--- src/rtl/chmem_stream_reader.sv ---
// chmem_stream_reader: reads a burst of 16-bit words from a byte-addressed
// memory bank and streams them out high byte first over a valid/ready port.
module chmem_stream_reader #(
  parameter int unsigned ADDR_W = 6,
  parameter int unsigned WORD_W = 16
) (
  input  logic              clk,
  input  logic              rst,
  input  logic              start,
  input  logic [ADDR_W-1:0] base_index,
  input  logic [4:0]        word_count,
  output logic [ADDR_W-1:0] mem_index,
  input  logic [WORD_W-1:0] mem_data,
  output logic [7:0]        tx_data,
  output logic              tx_valid,
  input  logic              tx_ready,
  output logic              tx_last,
  output logic              busy,
  output logic              done
);

  localparam int unsigned CNT_W  = 5;
  localparam int unsigned BYTE_W = 8;

  typedef enum logic [2:0] {
    IDLE,
    FETCH,
    SEND_HI,
    SEND_LO,
    DONE
  } state_t;

  state_t              state;
  logic [BYTE_W-1:0]   word_lo_q;    // low byte of the fetched word; high byte sits in tx_data
  logic [CNT_W-1:0]    remaining_q;  // words still to send, including the current one
  logic                xfer_c;

  // A byte leaves the block when both sides agree on a rising edge.
  assign xfer_c = tx_valid & tx_ready;

  // Burst sequencer; mem_index is the index register itself.
  always_ff @(posedge clk or posedge rst) begin
    if (rst) begin
      state       <= IDLE;
      mem_index   <= '0;
      word_lo_q   <= '0;
      remaining_q <= '0;
      tx_data     <= '0;
      tx_valid    <= 1'b0;
      tx_last     <= 1'b0;
      busy        <= 1'b0;
      done        <= 1'b0;
    end else begin
      done <= 1'b0;
      case (state)
        IDLE: begin
          if (start) begin
            busy <= 1'b1;
            if (word_count != '0) begin
              // Word-aligned start: bit 0 of the byte index is forced low.
              mem_index   <= base_index & ~ADDR_W'(1);
              remaining_q <= word_count;
              state       <= FETCH;
            end else begin
              done  <= 1'b1;
              state <= DONE;
            end
          end
        end

        FETCH: begin
          tx_data   <= mem_data[WORD_W-1 -: BYTE_W];
          word_lo_q <= mem_data[BYTE_W-1:0];
          tx_valid  <= 1'b1;
          tx_last   <= 1'b0;
          state     <= SEND_HI;
        end

        SEND_HI: begin
          if (xfer_c) begin
            tx_data <= word_lo_q;
            tx_last <= (remaining_q == CNT_W'(1));
            state   <= SEND_LO;
          end
        end

        SEND_LO: begin
          if (xfer_c) begin
            tx_valid <= 1'b0;
            tx_last  <= 1'b0;
            if (remaining_q == CNT_W'(1)) begin
              done  <= 1'b1;
              state <= DONE;
            end else begin
              // Index wraps naturally at the bank size.
              mem_index   <= mem_index + ADDR_W'(2);
              remaining_q <= remaining_q - CNT_W'(1);
              state       <= FETCH;
            end
          end
        end

        DONE: begin
          busy  <= 1'b0;
          state <= IDLE;
        end

        default: begin
          tx_valid <= 1'b0;
          tx_last  <= 1'b0;
          busy     <= 1'b0;
          state    <= IDLE;
        end
      endcase
    end
  end

endmodule

--- config.mk ---
export PLATFORM = ihp-sg13g2
export DESIGN_NAME = chmem_stream_reader
export DESIGN_NICKNAME = d
export VERILOG_FILES = /design/src/rtl/chmem_stream_reader.sv
export SDC_FILE = /design/constraint.sdc
export NUM_CORES = 1
export LEC_CHECK = 0
export BUFFER_PORTS_ARGS = -buffer_cell sg13g2_buf_2
export CAP_MARGIN = 20
export CORE_MARGIN = 25
export CORE_UTILIZATION = 53
export CTS_CLUSTER_DIAMETER = 120
export DETAILED_ROUTE_END_ITERATION = 6
export HOLD_SLACK_MARGIN = 0.1
export PLACE_DENSITY = 0.81
export RECOVER_POWER = 100
export SETUP_SLACK_MARGIN = 0.15
export SYNTH_ARGS = -nofsm -noshare
export SYNTH_HDL_FRONTEND = slang
export SYNTH_SLANG_ARGS = --single-unit
--- constraint.sdc ---
create_clock -name clk -period 1.41 [get_ports clk]
set_input_delay 0.141 -clock clk [delete_from_list [all_inputs] [get_ports clk]]
set_output_delay 0.141 -clock clk [all_outputs]
set_load 0.05 [all_outputs]
==> flow_summary.json, run 1 <==
{
  "status": "completed",
  "final.setup.worst_slack_ns": 0.1799,
  "globalRoute.totalOverflow": 0,
  "drtIter0Drc": 79,
  "slew_headroom": 0.9063,
  "die_w_um": 125.4,
  "netlist_area_um2": 3016,
  "dp_hpwl_um": 4701,
  "path_max_fanout": 8,
  "port_buffers": 46,
  "grt_max_degree": 9,
  "grt_busiest_layer": "Metal2",
  "final_nets": 290,
  "clkSlewWorstSetupHoldPaths_ns": 0.04,
  "initial_core_util": 0.5607,
  "cts_max_path_buffers": 2,
  "power.density_nw_per_um2": 1015,
  "synth.most_common_cell": "dfrbpq_1",
  "via_count": 1522,
  "path_class": "reg2reg",
  "place.gp.congestion": 0.5195,
  "crit_arrival_ns": 1.32,
  "wl_per_cell_um": 22.90,
  "p_leak_nw": 121.0,
  "slew_viol_final": 0,
  "hp-class": "in2reg",
  "setup_violations": 0,
  "clock_sinks": 33,
  "skew_ns": 0.004509,
  "fp.coreArea_um2": 5378,
  "insertion_delay_ns": 0.21,
  "place_ws_ns": 0.1238,
  "die-area_um2": 15730,
  "ys.flop_type": "dfrbpq_1",
  "final_layout_size_suffix_gt1_frac": 0.1591,
  "viasPerCell": 5.765,
  "crit_required_ns": 1.50,
  "nWellTaps": 0,
  "worst_pin_slew_ns": 0.2349,
  "pin_count": 49,
  "die_h_um": 125.4,
  "route.detailed.drc": 0,
  "rsz0062_at_grt": "false",
  "synth_top_area_cell": "dfrbpq_1",
  "cp-end-kind": "flop",
  "timing.fmax_mhz": 812.9,
  "hold_violations": 0,
  "synth_cells": 183,
  "seq_area_frac_synth": 0.5361,
  "min_period_ns": 1.230,
  "gr-usage-all-layers": 0.05400,
  "yosysTopAreaCellShare": 0.5361,
  "cts_root_buf": "buf_4",
  "drv_fanout": 0,
  "grt_pass1_vias": 1539,
  "numCtsBuffers": 9,
  "synth.avg_cell_area_um2": 16.48,
  "antenna_found_initial": 0,
  "ys.warnings.count": 1,
  "synth_seq_cells": 33,
  "grt_use_metal3": 0.08869,
  "h-tree-depth": 3,
  "fin_crit_sh": 0.8724,
  "antenna_cells": 0,
  "grt_pass1_wl_um": 9468,
  "firstDrtPassIters": 4,
  "wl_um": 6046,
  "num_rows": 19,
  "ant_nets": 0,
  "use_metal4": 0,
  "ys_types": 25,
  "cts_tree": "done",
  "yosys-top-cells-area": "dfrbpq_1 54%, o21ai_1 9.6%, mux2_1 5.4%",
  "maxCapViolCount": 0,
  "hold_ws_ns": 0.1162,
  "synthTopCellsByCount": "33 x dfrbpq_1, 32 x o21ai_1, 19 x nand2_1, 15 x a21oi_1, 11 x inv_1",
  "tns_ns": 0,
  "synthToLayoutAreaGrowth_pct": 23.95,
  "dp_cells": 240,
  "final_cells": 264,
  "vdd_drop_max_uv": 10590,
  "grtUsagemetal2": 0.1321,
  "cp-start-kind": "flop",
  "synth_nets": 214,
  "fill_cells": 283
}
-- report_power, final --
| part | internal (mW) | total [mW] | switching (mW) |
|---|---|---|---|
| Clock | 0.248 | 0.470 | 0.221 |
| Combinational | 0.458 | 1.33 | 0.871 |
| Sequential | 1.81 | 2.00 | 0.189 |
-- layout make-up --
cell class | instances | area (µm²) | share of cell area
tie | 1 | 7.258 | 0.001942
timing repair buffer | 73 | 611.5 | 0.1636
sequential | 33 | 1617 | 0.4325
clock buffer | 9 | 130.6 | 0.03495
multi-input combinational | 130 | 1274 | 0.3408
clock inverter | 7 | 38.10 | 0.01019
inverter | 11 | 59.88 | 0.01602
-- per-layer routing --
| layer | vias up | routed length (µm) |
|---|---|---|
| Metal3 | 31 | 2740 |
| Metal5 | - | 0 |
| Metal1 | 820 | - |
| Metal4 | 0 | 144 |
| Metal2 | 671 | 3161 |
-- sequential cells by signal, indices dropped and copies added (netlist names), 3 cells and up --
signal and flops:
tx_data 8, word_lo_q 8, mem_index 5, remaining_q 5
state 3
-- final timing paths --
kind                                         from                        to  slack (ns)  cells after the start
setup / recovery             state[1]$_DFFE_PP0P_  mem_index[1]$_DFFE_PP0P_        0.18                      6
hold / removal                        mem_data[6]  word_lo_q[6]$_DFFE_PP0P_        0.12                      2
setup reg to reg             state[1]$_DFFE_PP0P_  mem_index[1]$_DFFE_PP0P_        0.18                      6
hold reg to reg            tx_data[3]$_DFFE_PP0P_    tx_data[3]$_DFFE_PP0P_        0.28                      2
max in group asynchronous                     rst    tx_data[4]$_DFFE_PP0P_        0.69                      4
min in group asynchronous                     rst  mem_index[4]$_DFFE_PP0P_        0.28                      2
-- cells by family after synthesis --
kind of cell	synth area share
compound gates	0.1738
buf+inv	0.04332
flops	0.5361
mux	0.05415
other cells	0.002407
simple gates	0.1901
-- worst max-delay path: stages, from the launching register on --
cell and delay (ns):
dfrbpq_1 0.25, or2_1 0.16, o21ai_1 0.17, and4_2 0.25
buf_2 0.13, o21ai_1 0.07, o21ai_1 0.08
-- metrics by stage --
step / total power, mW / utilization / instance area [µm²]
floorplan: 2.961 / - / 3016
global placement: 3.321 / 0.6515 / 3504
detailed placement: 3.357 / 0.6515 / 3504
CTS: 3.840 / 0.6886 / 3703
global route: 4.036 / 0.6950 / 3738
finish: 3.795 / 0.6950 / 3738
-- cell usage in the layout (no fill, tap or decap), drive strengths merged, types with 4 or more instances in the layout --
cell    count
nand3       4
buf        79
nand4       5
nor3        4
inv        18
a22oi       4
and2       10
mux2        9
nor2b       9
o21ai      32
dfrbpq     33
nor2        7
a21oi      16
nand2      19
-- timing repair --
item,CTS,global route
pin swaps,1,2
hold buffers,1,2
hold endpoints to repair,1,2
gates resized for setup,0,5
setup buffers,2,3
endpoints found under the setup margin,4,14
Power figures use the tool's default switching activity.
==> run 2, diff against run 1 <==
--- a/config.mk
+++ b/config.mk
@@ -14,7 +14,7 @@
 export HOLD_SLACK_MARGIN = 0.1
 export PLACE_DENSITY = 0.81
 export RECOVER_POWER = 100
-export SETUP_SLACK_MARGIN = 0.15
+export SETUP_SLACK_MARGIN = 0.4
 export SYNTH_ARGS = -nofsm -noshare
 export SYNTH_HDL_FRONTEND = slang
 export SYNTH_SLANG_ARGS = --single-unit
==> run 2 against run 1 <==
  * Hold slack worse by 0.0064 ns
  * Highest routed layer unchanged
  * Wire length up 10%
  * Sequential share of layout area down 2.5 points
  * Clock skew down 0.0010 ns
  * First-iteration DRC count unchanged
  * Critical path type unchanged
  * Worst setup slack better by 0.013 ns
  * Via count up 5.1%
  * Global-route usage up 0.24 points
  * Sequential power about the same
  * Combinational power up 20%
  * Clock-buffer cell count unchanged
==> flow_summary.json, run 2 (same netlist as run 1, synthesis figures left out) <==
{
  "cp-start-kind": "flop",
  "fill_cells": 253,
  "setup_violations": 0,
  "crit_required_ns": 1.49,
  "via_count": 1600,
  "maxCapViolCount": 0,
  "num_rows": 19,
  "top_regs": "tx_data (8), word_lo_q (8)",
  "viasPerCell": 5.714,
  "die_h_um": 125.4,
  "design_area_um2": 3979,
  "slew_viol_final": 0,
  "drtIter0Drc": 79,
  "clock_sinks": 33,
  "path_max_fanout": 6,
  "cts_root_buf": "buf_4",
  "h-tree-depth": 3,
  "cts_tree": "done",
  "timing.fmax_mhz": 821.4,
  "worst-path-buf-inv": 3,
  "worst_pin_slew_ns": 0.2411,
  "firstDrtPassIters": 4,
  "power.density_nw_per_um2": 1025,
  "place.gp.congestion": 0.5460,
  "antenna_found_initial": 0,
  "crit_top_cell": "buf_1",
  "cp_slowest_stage_delay_ns": 0.24,
  "final_layout_size_suffix_gt1_frac": 0.1964,
  "wl_metal2_um": 3707,
  "path_class": "reg2reg",
  "p_leak_nw": 113.4,
  "hold_violations": 0,
  "route.detailed.drc": 0,
  "final_util": 0.7399,
  "worstSetupPathDepth": 7,
  "wl_per_cell_um": 23.77,
  "min_period_ns": 1.217,
  "globalRoute.totalOverflow": 0,
  "numCtsBuffers": 9,
  "die-area_um2": 15730,
  "wl_um": 6656,
  "port_buffers": 46,
  "nWellTaps": 0,
  "fin_crit_sh": 0.8635,
  "grt_max_degree": 9,
  "cp-end-kind": "flop",
  "reg2reg_depth": 7,
  "clkSlewWorstSetupHoldPaths_ns": 0.04,
  "hold_ws_ns": 0.1098,
  "hp-class": "in2reg",
  "drv_fanout": 0,
  "grt_pass1_wl_um": 10060,
  "rsz0062_at_grt": "true",
  "initial_core_util": 0.5607,
  "pin_count": 49,
  "final_cell_mix": "51 x buf_1, 32 x o21ai_1, 31 x dfrbpq_1",
  "cts_max_path_buffers": 2,
  "insertion_delay_ns": 0.21,
  "metal3_length_um": 2790,
  "cts_hold_buf": 0,
  "skew_ns": 0.003475,
  "grt_pass1_vias": 1640,
  "final_nets": 306,
  "synthToLayoutAreaGrowth_pct": 31.95,
  "routed-wl-metal4_um": 157,
  "slew_headroom": 0.9038,
  "die_w_um": 125.4,
  "cp_cell_sequence": "buf_1 -> buf_8 -> nor2b_2 -> and2_1 -> a21oi_2 -> buf_1 -> o21ai_1",
  "crit_arrival_ns": 1.29,
  "ant_nets": 0,
  "status": "completed",
  "fp.coreArea_um2": 5378,
  "vdd_drop_max_uv": 8010,
  "placed_cell_area_um2": 3482,
  "dp_hpwl_um": 4547,
  "tns_ns": 0,
  "final_common_cell": "buf_1",
  "slowest_stage": "dfrbpq_1",
  "antenna_cells": 0,
  "gr-usage-all-layers": 0.05638,
  "hold_depth": 3,
  "cp_top_family": "buffers and inverters"
}
## run 2: cell count changes in the layout (fill, tap and decap cells not counted), moves of 3 or more
cell / previous run / this run
buf_1: 40 / 51
dlygate4sd3_1: 3 / 0
a21oi_1: 15 / 12
a21oi_2: 1 / 4
buf_8: 0 / 8
## run 2: what timing repair did
action,in CTS,in global routing
setup buffers,23,4
resized for setup,18,18
endpoints found under the setup margin,26,30
pin swaps,13,6
## run 2: layer usage
metal,part of all wire,track usage
Metal3,0.42,0.08507
Metal2,0.56,0.1477
Metal4,0.024,0
Metal5,0,0
## run 2: cell type report
class	count	area (µm²)	share of cell area
Inverter	11	59.88	0.01505
Clock buffer	9	130.6	0.03283
Sequential cell	33	1620	0.4072
Clock inverter	7	38.10	0.009576
Timing Repair Buffer	89	831.0	0.2088
Tie cell	1	7.258	0.001824
Multi-Input combinational cell	130	1292	0.3247
## run 2: worst reg2reg max path, stage delays in order (launching register included)
cell	delay [ns]
dfrbpq_1	0.24
buf_1	0.11
buf_8	0.08
nor2b_2	0.11
and2_1	0.17
a21oi_2	0.14
buf_1	0.13
o21ai_1	0.11
## run 2: worst paths after layout
| path | end | startpoint | slack, ns |
|---|---|---|---|
| hold reg to reg | tx_data[1]$_DFFE_PP0P_ | tx_data[1]$_DFFE_PP0P_ | 0.28 |
| max in group asynchronous | tx_data[7]$_DFFE_PP0P_ | rst | 0.76 |
| min in group asynchronous | mem_index[1]$_DFFE_PP0P_ | rst | 0.21 |
| setup / recovery | tx_data[3]$_DFFE_PP0P_ | state[1]$_DFFE_PP0P_ | 0.19 |
| hold / removal | remaining_q[4]$_DFFE_PP0P_ | word_count[4] | 0.11 |
| setup reg to reg | tx_data[3]$_DFFE_PP0P_ | state[1]$_DFFE_PP0P_ | 0.19 |
## run 2: where the power goes
group          switching [mW]  total, mW  internal [mW]
logic                   0.950       1.59          0.644
registers               0.195       2.01           1.81
clock network           0.228      0.477          0.249
## run 2: stage by stage
step | power, mW | setup WS, ns | instances
5_1_grt | 4.323 | 0.09719 | 280
3_5_place_dp | 3.336 | 0.1612 | 237
2_1_floorplan | 2.972 | 0.3482 | 183
4_1_cts | 3.956 | 0.3345 | 276
6_report | 4.078 | 0.1925 | 280
3_3_place_gp | 3.308 | 0.1948 | 237
==> run 3, diff against run 2 <==
--- a/config.mk
+++ b/config.mk
@@ -5,14 +5,14 @@
 export SDC_FILE = /design/constraint.sdc
 export NUM_CORES = 1
 export LEC_CHECK = 0
-export BUFFER_PORTS_ARGS = -buffer_cell sg13g2_buf_2
 export CAP_MARGIN = 20
 export CORE_MARGIN = 25
-export CORE_UTILIZATION = 53
+export CORE_UTILIZATION = 50
 export CTS_CLUSTER_DIAMETER = 120
 export DETAILED_ROUTE_END_ITERATION = 6
+export DONT_BUFFER_PORTS = 1
 export HOLD_SLACK_MARGIN = 0.1
-export PLACE_DENSITY = 0.81
+export PLACE_DENSITY = 0.68
 export RECOVER_POWER = 100
 export SETUP_SLACK_MARGIN = 0.4
 export SYNTH_ARGS = -nofsm -noshare
==> run 3 against run 2 <==
  * Clock power is 2% higher
  * Final area is 4.1% lower
  * Die area is 3.6% higher
==> flow_summary.json, run 3 (same netlist as run 1, synthesis figures left out) <==
{
  "final_nets": 274,
  "cts_max_path_buffers": 2,
  "crit_required_ns": 1.50,
  "clkPwrFrac": 0.126,
  "p_leak_nw": 150.6,
  "wl_metal2_um": 3655,
  "ant_nets": 0,
  "combPwrFrac": 0.297,
  "synthToLayoutAreaGrowth_pct": 26.47,
  "numCtsBuffers": 9,
  "min_period_ns": 1.201,
  "seq_power_share": 0.576,
  "crit_arrival_ns": 1.29,
  "final_cell_mix": "32 x o21ai_1, 32 x dfrbpq_1, 27 x buf_1",
  "skew_ns": 0.004912,
  "power.density_nw_per_um2": 1013,
  "insertion_delay_ns": 0.22,
  "die_w_um": 127.7,
  "grt_max_degree": 9,
  "grt_pass1_vias": 1432,
  "tns_ns": 0,
  "clock_sinks": 33,
  "p_sw_mw": 1.312,
  "slew_viol_final": 0,
  "dp_hpwl_um": 4626,
  "timing.fmax_mhz": 832.5,
  "slew_headroom": 0.8760,
  "route.detailed.drc": 0,
  "clkSlewWorstSetupHoldPaths_ns": 0.04,
  "metal3_length_um": 2641,
  "firstDrtPassIters": 4,
  "cp-end-kind": "flop",
  "final_layout_size_suffix_gt1_frac": 0.08871,
  "die_h_um": 127.7,
  "path_class": "reg2reg",
  "pin_count": 49,
  "swShare": 0.3395,
  "setup_violations": 0,
  "worst_pin_slew_ns": 0.3108,
  "drv_fanout": 0,
  "h-tree-depth": 3,
  "cp-start-kind": "flop",
  "p_int_mw": 2.552,
  "grt_pass1_wl_um": 9763,
  "gr-usage-all-layers": 0.05676,
  "wl_per_cell_um": 26.47,
  "maxCapViolCount": 0,
  "viasPerCell": 6.133,
  "routed-wl-metal4_um": 268,
  "antenna_found_initial": 0,
  "fp.coreArea_um2": 5806,
  "nWellTaps": 0,
  "hp-class": "in2reg",
  "place.gp.congestion": 0.5159,
  "status": "completed",
  "wl_um": 6565,
  "top_regs": "tx_data (8), word_lo_q (8)",
  "initial_core_util": 0.5194,
  "drtIter0Drc": 83,
  "fin_crit_sh": 0.8519,
  "vdd_drop_max_uv": 8040,
  "die-area_um2": 16300,
  "antenna_cells": 0,
  "via_count": 1521,
  "globalRoute.totalOverflow": 0,
  "cts_root_buf": "buf_4",
  "hold_ws_ns": 0.1135,
  "path_max_fanout": 7,
  "cts_tree": "done",
  "hold_violations": 0,
  "rsz0062_at_grt": "true",
  "num_rows": 20,
  "port_buffers": 0
}
==> run 3: changes by cell type in the layout (fill, tap and decap cells not counted), moves of 2 or more <==
cell,before,now
a21oi_1,12,14
a21oi_2,4,2
and2_1,10,8
and2_2,0,2
buf_1,51,27
buf_2,30,4
buf_8,8,3
dlygate4sd3_1,0,23
==> run 3: what timing repair did <==
item | 4_1_cts | 5_1_grt
setup buffers | 8 | 6
pin swaps | 9 | 8
gates resized for setup | 19 | 2
hold endpoints to repair | 22 | 1
setup endpoints to repair | 27 | 28
hold buffers | 22 | 1
==> run 3: area by class of cell <==
type,count,area [µm²]
clock inverter,7,38.10
clock buffer,9,130.6
sequential,33,1618
timing repair buffer,57,678.6
tie,1,7.258
multi-input combinational,130,1281
fill,287,1992
inverter,11,59.88
==> run 3: per-layer routing <==
metal | track usage | vias up | share of wire
Metal3 | 0.07872 | 58 | 0.40
Metal2 | 0.1580 | 671 | 0.56
Metal4 | 0 | 0 | 0.041
Metal1 | - | 792 | -
Metal5 | 0 | - | 0
==> run 3: stage by stage <==
| step | cell area (µm²) | setup slack [ns] | util | power (mW) | std cells |
|---|---|---|---|---|---|
| finish | 3814 | 0.2088 | 0.6569 | 3.864 | 248 |
| global route | 3814 | 0.1128 | 0.6569 | 4.091 | 248 |
| CTS | 3770 | 0.2755 | 0.6494 | 3.862 | 241 |
| detailed placement | 3108 | 0.09091 | 0.5353 | 3.250 | 195 |
| global placement | 3108 | 0.1957 | 0.5353 | 3.208 | 195 |
| floorplan | 3028 | 0.3482 | - | 2.972 | 183 |
==> run 3: power by group through the flow <==
stage          registers, mW  logic (mW)  clock network, mW
6_report                2.23        1.15              0.488
5_1_grt                 2.27        1.27              0.547
4_1_cts                 2.24        1.13              0.498
3_5_place_dp            2.24        1.01                  0
3_3_place_gp            2.23       0.980                  0
2_1_floorplan           2.27       0.701                  0
==> run 3: worst max-delay path, stage by stage (launching register included) <==
cell and delay, ns:
dfrbpq_1 0.26, and2_1 0.16, nand4_1 0.17, and4_1 0.20, buf_8 0.10, buf_2 0.08
a22oi_1 0.08
==> run 3: final timing paths <==
check                                               from                         end  slack [ns]  cells past startpoint
max in group asynchronous                            rst  remaining_q[2]$_DFFE_PP0P_        0.94                      2
min in group asynchronous                            rst    mem_index[2]$_DFFE_PP0P_        0.16                      1
worst max-delay path                state[1]$_DFFE_PP0P_    mem_index[2]$_DFFE_PP0P_        0.21                      6
worst min register to register  word_lo_q[7]$_DFFE_PP0P_    word_lo_q[7]$_DFFE_PP0P_        0.32                      1
worst max register to register      state[1]$_DFFE_PP0P_    mem_index[2]$_DFFE_PP0P_        0.21                      6
worst min-delay path                       word_count[2]  remaining_q[2]$_DFFE_PP0P_        0.11                      2
